File: config.mk
export PLATFORM = ihp-sg13g2
export DESIGN_NAME = hmm_frame_decision
export DESIGN_NICKNAME = d
export VERILOG_FILES = /design/src/rtl/hmm_frame_decision.sv
export SDC_FILE = /design/constraint.sdc
export NUM_CORES = 1
export LEC_CHECK = 0
export BUFFER_PORTS_ARGS = -buffer_cell sg13g2_buf_2
export CORE_ASPECT_RATIO = 2
export CORE_MARGIN = 35
export CORE_UTILIZATION = 56
export CTS_CLUSTER_DIAMETER = 60
export DETAILED_ROUTE_END_ITERATION = 12
export PLACE_DENSITY = 0.91
export SYNTH_ARGS = -nofsm -noshare
export SYNTH_HDL_FRONTEND = slang
export SYNTH_SLANG_ARGS = --single-unit
File: constraint.sdc
create_clock -name clk -period 2.5 [get_ports clk]
set_input_delay 0.375 -clock clk [delete_from_list [all_inputs] [get_ports clk]]
set_output_delay 0.375 -clock clk [all_outputs]
set_load 0.005 [all_outputs]
File: src/rtl/hmm_frame_decision.sv
// hmm_frame_decision
// Per-frame argmax over the HMM scorer's per-state log-likelihoods, a raw
// silence decision against THRESH, and an on/off hangover that debounces the
// decision into sil_flag for the segmentation logic.
module hmm_frame_decision #(
    parameter int                 STATE   = 12,
    parameter logic signed [63:0] THRESH  = 64'sd0,
    parameter int                 ON_CNT  = 3,
    parameter int                 OFF_CNT = 5
) (
    input  logic        clk,
    input  logic        reset,
    input  logic        dv_i,
    input  logic [15:0] index_i,
    input  logic [63:0] score_i,
    input  logic        done_i,
    output logic        frame_dv,
    output logic [15:0] best_index,
    output logic [63:0] best_score,
    output logic        sil_frame,
    output logic        sil_flag,
    output logic [15:0] frame_cnt,
    output logic        err
);

    localparam logic signed [63:0] MOST_NEG  = 64'sh8000_0000_0000_0000;
    localparam logic [15:0]        NO_INDEX  = 16'hFFFF;
    localparam logic [15:0]        STATE_N   = 16'(STATE);
    localparam logic [15:0]        ON_LIM    = 16'(ON_CNT);
    localparam logic [15:0]        OFF_LIM   = 16'(OFF_CNT);
    localparam logic [15:0]        CNT_MAX   = 16'hFFFF;

    typedef enum logic [1:0] {
        COLLECT = 2'd0,
        DECIDE  = 2'd1,
        OUT     = 2'd2
    } state_t;

    // Increment that sticks at lim instead of wrapping.
    function automatic logic [15:0] sat_inc(input logic [15:0] v, input logic [15:0] lim);
        return (v >= lim) ? lim : v + 16'd1;
    endfunction

    state_t             state_q, state_d;
    logic               done_q;
    logic [15:0]        cnt_q, cnt_d;
    logic signed [63:0] max_q, max_d;
    logic [15:0]        idx_q, idx_d;
    logic [15:0]        on_q, on_d;
    logic [15:0]        off_q, off_d;
    logic [15:0]        best_index_q, best_index_d;
    logic signed [63:0] best_score_q, best_score_d;
    logic               sil_frame_q, sil_frame_d;
    logic               sil_flag_q, sil_flag_d;
    logic               frame_dv_q, frame_dv_d;
    logic [15:0]        frame_cnt_q, frame_cnt_d;
    logic               err_q, err_d;

    logic signed [63:0] score_s;
    logic               done_rise;
    logic               is_sil;

    assign score_s   = score_i;
    assign done_rise = done_i & ~done_q;

    // Register all state; reset discards any partially collected frame.
    always_ff @(posedge clk) begin
        if (reset) begin
            state_q      <= COLLECT;
            done_q       <= 1'b0;
            cnt_q        <= 16'd0;
            max_q        <= MOST_NEG;
            idx_q        <= NO_INDEX;
            on_q         <= 16'd0;
            off_q        <= 16'd0;
            best_index_q <= 16'd0;
            best_score_q <= 64'sd0;
            sil_frame_q  <= 1'b0;
            sil_flag_q   <= 1'b0;
            frame_dv_q   <= 1'b0;
            frame_cnt_q  <= 16'd0;
            err_q        <= 1'b0;
        end else begin
            state_q      <= state_d;
            done_q       <= done_i;
            cnt_q        <= cnt_d;
            max_q        <= max_d;
            idx_q        <= idx_d;
            on_q         <= on_d;
            off_q        <= off_d;
            best_index_q <= best_index_d;
            best_score_q <= best_score_d;
            sil_frame_q  <= sil_frame_d;
            sil_flag_q   <= sil_flag_d;
            frame_dv_q   <= frame_dv_d;
            frame_cnt_q  <= frame_cnt_d;
            err_q        <= err_d;
        end
    end

    // Next-state logic: collect scores, decide once per frame, then publish.
    always_comb begin
        state_d      = state_q;
        cnt_d        = cnt_q;
        max_d        = max_q;
        idx_d        = idx_q;
        on_d         = on_q;
        off_d        = off_q;
        best_index_d = best_index_q;
        best_score_d = best_score_q;
        sil_frame_d  = sil_frame_q;
        sil_flag_d   = sil_flag_q;
        frame_dv_d   = 1'b0;
        frame_cnt_d  = frame_cnt_q;
        err_d        = err_q;
        is_sil       = 1'b0;

        case (state_q)
            COLLECT: begin
                if (dv_i) begin
                    // Strict compare: on a tie the earliest arrival is kept.
                    if (score_s > max_q) begin
                        max_d = score_s;
                        idx_d = index_i;
                    end
                    cnt_d = sat_inc(cnt_q, CNT_MAX);
                    if (index_i != cnt_q) begin
                        err_d = 1'b1;
                    end
                end
                // A score arriving with the done edge is already folded in above.
                if (done_rise) begin
                    state_d = DECIDE;
                end
            end

            DECIDE: begin
                if (dv_i) begin
                    err_d = 1'b1;
                end
                // An empty frame never counts as silence, whatever THRESH is.
                is_sil       = (cnt_q != 16'd0) && (max_q >= THRESH);
                best_index_d = idx_q;
                best_score_d = max_q;
                sil_frame_d  = is_sil;
                if (cnt_q != STATE_N) begin
                    err_d = 1'b1;
                end
                if (is_sil) begin
                    off_d = 16'd0;
                    on_d  = sat_inc(on_q, ON_LIM);
                    if (on_d == ON_LIM) begin
                        sil_flag_d = 1'b1;
                    end
                end else begin
                    on_d  = 16'd0;
                    off_d = sat_inc(off_q, OFF_LIM);
                    if (off_d == OFF_LIM) begin
                        sil_flag_d = 1'b0;
                    end
                end
                state_d = OUT;
            end

            OUT: begin
                if (dv_i) begin
                    err_d = 1'b1;
                end
                frame_dv_d  = 1'b1;
                frame_cnt_d = frame_cnt_q + 16'd1;
                cnt_d       = 16'd0;
                max_d       = MOST_NEG;
                idx_d       = NO_INDEX;
                state_d     = COLLECT;
            end

            default: begin
                state_d = COLLECT;
            end
        endcase
    end

    assign frame_dv   = frame_dv_q;
    assign best_index = best_index_q;
    assign best_score = best_score_q;
    assign sil_frame  = sil_frame_q;
    assign sil_flag   = sil_flag_q;
    assign frame_cnt  = frame_cnt_q;
    assign err        = err_q;

endmodule

==> results of run 1 <==
==> power breakdown <==
group	internal [mW]	switching [mW]
Clock	1.77	0.947
Combinational	0.222	0.335
Sequential	4.57	0.0818
Total	6.56	1.36
==> registers in the layout, indices dropped and copies added, names as in the netlist <==
name	count
on_q	2
state_q	2
err	1
sil_flag	1
best_index	16
idx_q	16
frame_dv	1
done_q	1
max_q	64
cnt_q	16
off_q	3
best_score	64
sil_frame	1
frame_cnt	16
==> synthesized netlist by cell type (21+ instances only) <==
| cell | n | area [um2] |
|---|---|---|
| a21oi_1 | 117 | 1061 |
| xnor2_1 | 38 | 551.6 |
| o21ai_1 | 168 | 1524 |
| nor2b_1 | 49 | 444.5 |
| nand4_1 | 23 | 250.4 |
| a22oi_1 | 21 | 227.8 |
| dfrbpq_1 | 204 | 9994 |
| inv_1 | 113 | 615.1 |
| nand2b_1 | 46 | 417.3 |
| xor2_1 | 27 | 391.9 |
| nor2_1 | 55 | 399.2 |
| nand2_1 | 199 | 1444 |
| buf_1 | 56 | 406.4 |
==> what timing repair did <==
item,4_1_cts,5_1_grt
endpoints found under the hold margin,0,0
setup buffers,0,0
resized for setup,0,1
setup endpoints to repair,0,32
hold buffers,0,0
==> path summary, 6_finish.rpt <==
check | from | to | slack, ns | depth (start not counted)
worst min-delay path | done_q$_SDFF_PP0_ | state_q[0]$_SDFFE_PP0P_ | 0.25 | 1
worst min register to register | done_q$_SDFF_PP0_ | state_q[0]$_SDFFE_PP0P_ | 0.25 | 1
worst max-delay path | max_q[42]$_SDFFE_PP0P_ | max_q[18]$_SDFFE_PP0P_ | 0.22 | 11
worst max register to register | max_q[42]$_SDFFE_PP0P_ | max_q[18]$_SDFFE_PP0P_ | 0.22 | 11
==> area by class of cell <==
class                   instances  area share (%)
inverters                     113           2.590
multi-input cells             849           33.35
flip-flops and latches        204           42.07
tie cells                     204           6.233
repair buffers                272           9.862
clock buffers                  33           5.844
clock inverters                 1         0.04583
==> critical path: stages (launching register included) <==
cell      delay (ns)
dfrbpq_1        0.23
xnor2_1         0.12
nand4_1         0.17
or4_1           0.27
nor4_2          0.25
nand2_1         0.12
nor4_1          0.26
nor4_1          0.17
buf_1           0.17
buf_1           0.19
o21ai_1         0.14
o21ai_1         0.06
==> cell families (layout without fill, tap and decap cells) <==
group	Yosys count	after routing	share of synthesized area, %
xor+xnor	65	65	4.903
compound gates	325	325	15.99
buf+inv	193	419	6.921
other cells	1	204	0.03772
simple gates	459	459	20.22
flops	204	204	51.94
==> metal layers <==
| layer | GRT usage [%] | routed length [um] |
|---|---|---|
| Metal5 | 0 | 0 |
| Metal4 | 0.1680 | 2133 |
| Metal3 | 11.59 | 17000 |
| Metal2 | 22.71 | 23580 |
==> flow_summary.toml, run 1 <==
[outcome]
outcome = "finished, final reports clean"

[clocking]
cts-root-buf = "buf_8"
cts_buffers = 31
cts_tree = "built"
path_clk_slew_ns = 0.03
clock_latency_ns = 0.30
clock-sinks = 204
clock_path_buffers = 3
h-tree-depth = 2

[layout]
fin_util_pct = 70.52
final_cell_mix = "204 x dfrbpq_1, 204 x tiehi, 199 x nand2_1"
regArea_um2 = 9994
syn2layout_area_growth_pct = 23.43
n_antenna_cell = 0
final_area_um2 = 23750
nNetsFinal = 1759
multiInputGateArea_um2 = 7922
nFillCells = 1563
drive_above_1_share_pct = 14.02
fin_cells = 1676

[timing]
whs_ns = 0.2477
setup_viol = 0
relSlewSlack_pct = 80.42
fin_worst_skew_ns = 0.01096
finalWorstSetupSlack_ns = 0.2209
tightest_slew_ns = 0.4909
fanout_violations = 0
tns_ns = 0
finalCritPeriodShare_pct = 91.16
rsz0062_at_grt = "no"
post-route-min-period_ns = 2.279
hold_violations = 0
drv_slew = 0
fmax_mhz = 438.8

[drt]
drcViolationCount = 0
first_pass_iters = 5
wl_um = 42710
ant_nets = 0
viasPerCell = 5.699
wl_per_cell_um = 25.49
vias = 9552
dr.first_iter.drc_count = 676

[global_routing]
grt_util_all_layers_pct = 8.358
grt_pass1_vias = 9195
antenna_found_initial = 0
grt_max_degree = 9
overflow = 0
grt_pass1_wl_um = 64950

[yosys]
ys_ff_latch = 204
synth-main-ff-cell = "dfrbpq_1"
ys_seq_area_share_pct = 51.94
synth.distinct_cells = 35
postSynthAreaPerCell_um2 = 15.43
netlist_area_um2 = 19240
netlist_instances = 1247
ys_warn_count = 1

[placement]
place_area_um2 = 22340
gp_congestion = 0.5335
numPortBuffers = 183
dpl.hpwl_um = 34680
dp_slack_ns = -0.03906
place_inst = 1642

[floorplanning]
row_count = 68
n_tap_cell = 0
ios = 184
die_y_um = 332.2
core_area_um2 = 33680
dieArea_um2 = 66790
die_w_um = 201.1
initial_core_util_pct = 57.13

[worst_setup_path]
critical_path.max_fanout = 8
critPathRequiredTime_ns = 2.67
worstSetupPathType = "register to register"
arrival_ns = 2.45
cp-end-kind = "register"
cp-start-kind = "register"

[pwr]
finalPower_mw = 7.923
leakagePower_nw = 762.8
ir_worst_vdd_uv = 9488
pwr_density_cell_nw_per_um2 = 333.6

[worst_hold_path]
hold_path.class = "register to register"

[job]
drv_cap = 0
Power figures use the tool's default switching activity.
==> inputs of run 2 (changes only) <==
- PLACE_DENSITY: 0.91 -> 0.87
==> run 2 against run 1 <==
Against the previous run:
- critical path depth rose by 1
- sequential cell count is the same
- critical path type unchanged
- utilization up 0.13 points
- highest routed layer is now Metal5
- critical endpoint is now max_q[31]$_SDFFE_PP0P_
- non-clock buffer count rose by 2
- first-iteration DRC count up 5.3%
==> flow_summary.toml, run 2 (synthesis gave the netlist of run 1 again) <==
[pwr]
combPwrFrac_pct = 7.1
finalPower_mw = 7.924
clkPwrFrac_pct = 34.2
power_switching_mw = 1.362
ir_worst_vdd_uv = 16440
power.internal_mw = 6.562
seqPwrFrac_pct = 58.7
leakagePower_nw = 758.9
pwr_density_cell_nw_per_um2 = 333.0
p_sw_share_pct = 17.19

[worst_setup_path]
arrival_ns = 2.47
worst_path_largest_cell_delay_ns = 0.26
worstReg2RegStart = "max_q[43]$_SDFFE_PP0P_"
critical_path.max_fanout = 8
crit_path_frequent_cell = "o21ai_1"
worstSetupPathType = "register to register"
crit_path_cell_trace = "xnor2_1 > nand4_1 > or4_1 > nor4_2 > nand3_1 > o21ai_1 > a21o_1 > buf_8 > buf_2 > buf_1 > o21ai_1 > o21ai_1"
critPathRequiredTime_ns = 2.66
critPathLaunch = "max_q[43]$_SDFFE_PP0P_"
cp-start-kind = "register"
worst_path_max_delay_cell = "or4_1"
cp-end-kind = "register"

[floorplanning]
row_count = 68
ios = 184
initial_core_util_pct = 57.13
n_tap_cell = 0
core_area_um2 = 33680
dieArea_um2 = 66790
die_w_um = 201.1
die_y_um = 332.2

[worst_hold_path]
hp-start = "done_q$_SDFF_PP0_"
hold_path.class = "register to register"

[global_routing]
overflow = 0
grt_util_all_layers_pct = 8.400
grt_max_degree = 9
antenna_found_initial = 0
grt_pass1_wl_um = 64800
grt_pass1_vias = 9241

[timing]
tightest_slew_ns = 0.4318
drv_slew = 0
tns_ns = 0
finalWorstSetupSlack_ns = 0.1955
fin_worst_skew_ns = 0.006181
relSlewSlack_pct = 82.78
post-route-min-period_ns = 2.305
fmax_mhz = 433.9
hold_violations = 0
fanout_violations = 0
finalCritPeriodShare_pct = 92.18
setup_viol = 0
rsz0062_at_grt = "no"

[placement]
numPortBuffers = 183
place_area_um2 = 22360
dp_slack_ns = -0.1999
dpl.hpwl_um = 35450
gp_congestion = 0.5436
place_inst = 1642

[clocking]
clock_latency_ns = 0.30
h-tree-depth = 2
cts-root-buf = "buf_8"
path_clk_slew_ns = 0.03
clock_path_buffers = 3
cts_hold_buf = 0
cts_buffers = 31
cts_tree = "built"
clock-sinks = 204

[drt]
dr.first_iter.drc_count = 712
drcViolationCount = 0
wl_um = 43060
wl_per_cell_um = 25.66
ant_nets = 0
vias = 9537
first_pass_iters = 6
viasPerCell = 5.684

[layout]
final_area_um2 = 23800
nFillCells = 1569
multiInputGateArea_um2 = 7933
nNetsFinal = 1761
regArea_um2 = 9994
fin_cells = 1678
n_antenna_cell = 0
drive_above_1_share_pct = 14.42
syn2layout_area_growth_pct = 23.67
final_cell_mix = "204 x dfrbpq_1, 204 x tiehi, 199 x nand2_1"

[outcome]
outcome = "finished, final reports clean"

[job]
drv_cap = 0
-- run 2: changes by cell type in the layout (fill, tap and decap cells not counted), sizes merged --
cell	before	now
buf	305	307
-- run 2: worst max-delay path, delay by kind of cell, from the launching register on --
| kind | cells | cell delay [ns] |
|---|---|---|
| AOI/OAI and AO/OA | 4 | 0.53 |
| and+or+nand+nor | 4 | 0.88 |
| buffers and inverters | 3 | 0.40 |
| xor gates and xnor gates | 1 | 0.13 |
| DFF | 1 | 0.23 |
-- run 2: final timing paths --
| kind | endpoint | slack [ns] | cells after the start |
|---|---|---|---|
| hold reg to reg | state_q[0]$_SDFFE_PP0P_ | 0.23 | 1 |
| hold / removal | state_q[0]$_SDFFE_PP0P_ | 0.23 | 1 |
| setup reg to reg | max_q[31]$_SDFFE_PP0P_ | 0.20 | 12 |
| setup / recovery | max_q[31]$_SDFFE_PP0P_ | 0.20 | 12 |
-- run 2: power groups by stage --
stage	combinational [mW]	clock, mW	sequential [mW]
global placement	0.534	0	4.68
floorplan	0.355	0	4.66
global route	0.630	2.84	4.66
detailed placement	0.551	0	4.69
finish	0.562	2.71	4.65
CTS	0.556	2.73	4.65
-- run 2: timing repair --
item | 4_1_cts | 5_1_grt
gates resized for setup | 1 | 1
pin swaps | 0 | 1
setup buffers | 0 | 2
endpoints found under the setup margin | 1 | 58
-- run 2: area by class of cell --
type                    count  share of cell area, %
clock inverters             1                0.04575
multi-input cells         849                  33.33
repair buffers            274                  9.988
clock buffers              33                  5.833
inverters                 113                  2.585
flip-flops and latches    204                  41.99
tie cells                 204                  6.221
-- run 2: routing by layer --
layer / wire [um] / GRT usage (%) / vias to the layer above / part of all wire [%]
Metal4: 1752 / 0.07106 / 2 / 4.1
Metal1: - / - / 4960 / -
Metal5: 2 / 0 / - / 0.0046
Metal3: 17520 / 11.89 / 294 / 41
Metal2: 23790 / 22.62 / 4281 / 55
-- run 2: through the flow --
stage	util (%)	hold WS, ns
after CTS	70.57	0.2296
final	70.65	0.2346
after detailed placement	66.39	0.2257
after floorplan	-	0.2182
after global routing	70.65	0.2262
after global placement	66.37	0.2200
==> inputs of run 3 (changes only) <==
- CAP_MARGIN: not set -> 20
- CORE_ASPECT_RATIO: 2 -> 0.9
- CORE_UTILIZATION: 56 -> 30
- PLACE_DENSITY: 0.87 -> 0.54
==> run 3 against run 2 <==
Against the previous run:
- utilization is 31 points lower
- clock skew is 0.0040 ns higher
- register-to-register slack better by 0.12 ns
- power is 20% higher
- largest cell class unchanged
==> flow_summary.toml, run 3 (synthesis gave the netlist of run 1 again) <==
[outcome]
outcome = "finished, final reports clean"

[clocking]
path_clk_slew_ns = 0.02
cts-root-buf = "buf_8"
cts_setup_buffers = 0
cts_buffers = 44
cts_tree = "built"
clock-sinks = 204
clock_latency_ns = 0.31
h-tree-depth = 3
cts_hold_buf = 0
clock_path_buffers = 3

[floorplanning]
die_w_um = 337.0
die_y_um = 310.3
core_area_um2 = 62550
initial_core_util_pct = 30.77
dieArea_um2 = 104600
n_tap_cell = 0
ios = 184
row_count = 62

[timing]
finalCritPeriodShare_pct = 87.49
post-route-min-period_ns = 2.187
tightest_slew_ns = 0.3686
tns_ns = 0
setup_viol = 0
hold_violations = 0
rsz0062_at_grt = "no"
fmax_mhz = 457.2
drv_slew = 0
relSlewSlack_pct = 85.30
fin_worst_skew_ns = 0.01014
fanout_violations = 0
finalWorstSetupSlack_ns = 0.3128

[worst_setup_path]
critPathBufInv = 2
arrival_ns = 2.37
worstReg2RegStart = "max_q[24]$_SDFFE_PP0P_"
critical_path.max_fanout = 8
cp-start-kind = "register"
crit_path_frequent_cell = "o21ai_1"
crit_path_cell_trace = "xor2_1 > nor4_1 > nand4_1 > nor4_1 > nand3_1 > o21ai_1 > nor4_2 > buf_1 > buf_1 > o21ai_1 > o21ai_1"
critPathRequiredTime_ns = 2.69
critPathTopFamily = "simple AND/OR/NAND/NOR gates"
worst_path_max_delay_cell = "nand4_1"
cp-end-kind = "register"
critPathLaunch = "max_q[24]$_SDFFE_PP0P_"
worst_path_largest_cell_delay_ns = 0.25
worstSetupPathType = "register to register"

[pwr]
pwr_density_cell_nw_per_um2 = 380.6
ir_worst_vdd_uv = 13280
finalPower_mw = 9.477
leakagePower_nw = 2474

[worst_hold_path]
hp-start = "done_q$_SDFF_PP0_"
hold_path.class = "register to register"

[layout]
final_cell_mix = "204 x dfrbpq_1, 204 x tiehi, 199 x nand2_1"
syn2layout_area_growth_pct = 29.40
n_antenna_cell = 0
nNetsFinal = 1779
drive_above_1_share_pct = 15.51
fin_cells = 1722

[drt]
metal3WireLength_um = 20800
vias = 9183
first_pass_iters = 4
dr.first_iter.drc_count = 416
ant_nets = 0
metal4RoutedLength_um = 383
drcViolationCount = 0
wl_per_cell_um = 26.91
viasPerCell = 5.333
wl_metal2_um = 25150
wl_um = 46330

[placement]
numPortBuffers = 183
dp_slack_ns = 0.01897
gp_congestion = 0.5241
place_inst = 1649
dpl.hpwl_um = 37940

[global_routing]
overflow = 0
grt_max_degree = 9
grt_pass1_wl_um = 68620
grt_pass1_vias = 9658
antenna_found_initial = 0
grt_util_all_layers_pct = 5.658

[job]
drv_cap = 0
run 3: changes by cell type in the layout (fill, tap and decap cells not counted), sizes merged:
cell,change
buf,+31
inv,+13
run 3: report_power, final:
part | switching (mW) | total [mW] | internal, mW
clock | 1.25 | 4.26 | 3.01
sequential | 0.0842 | 4.66 | 4.57
combinational | 0.332 | 0.563 | 0.231
total | 1.66 | 9.48 | 7.81
run 3: path summary, 6_finish.rpt:
path                             endpoint  slack (ns)  cells past startpoint
setup / recovery   max_q[15]$_SDFFE_PP0P_        0.31                     11
hold / removal    state_q[0]$_SDFFE_PP0P_        0.23                      1
setup reg to reg   max_q[15]$_SDFFE_PP0P_        0.31                     11
hold reg to reg   state_q[0]$_SDFFE_PP0P_        0.23                      1
run 3: final cells by class:
cell class / instances / area [um2]
Clock inverter: 14 / 97.98
Timing Repair Buffer: 279 / 2442
Sequential cell: 204 / 9994
Clock buffer: 59 / 2350
Inverter: 113 / 615.1
Fill cell: 3980 / 37650
Multi-Input combinational cell: 849 / 7922
Tie cell: 204 / 1481
run 3: stage by stage:
step | util (%) | hold WS (ns) | instance area [um2]
after floorplan | - | 0.2182 | 20720
after global placement | 35.88 | 0.2209 | 22440
after detailed placement | 35.88 | 0.2250 | 22440
after CTS | 39.79 | 0.2050 | 24890
after global routing | 39.81 | 0.2030 | 24900
final | 39.81 | 0.2294 | 24900
run 3: per-layer routing:
layer   GRT usage [%]  part of all wire, %  vias to the layer above
Metal4              0                 0.83                        0
Metal3          9.527                   45                       90
Metal2          13.43                   54                     4061
Metal1              -                    -                     5032
Metal5              0                    0                        -
run 3: worst register-to-register path, stage delays in order (launching register included):
cell	delay, ns
dfrbpq_1	0.22
xor2_1	0.12
nor4_1	0.21
nand4_1	0.25
nor4_1	0.24
nand3_1	0.19
o21ai_1	0.18
nor4_2	0.10
buf_1	0.18
buf_1	0.19
o21ai_1	0.13
o21ai_1	0.06
run 3: what timing repair did:
action | CTS | global route
hold endpoints to repair | 0 | 0
setup endpoints to repair | 0 | 10
gates resized for setup | 0 | 1
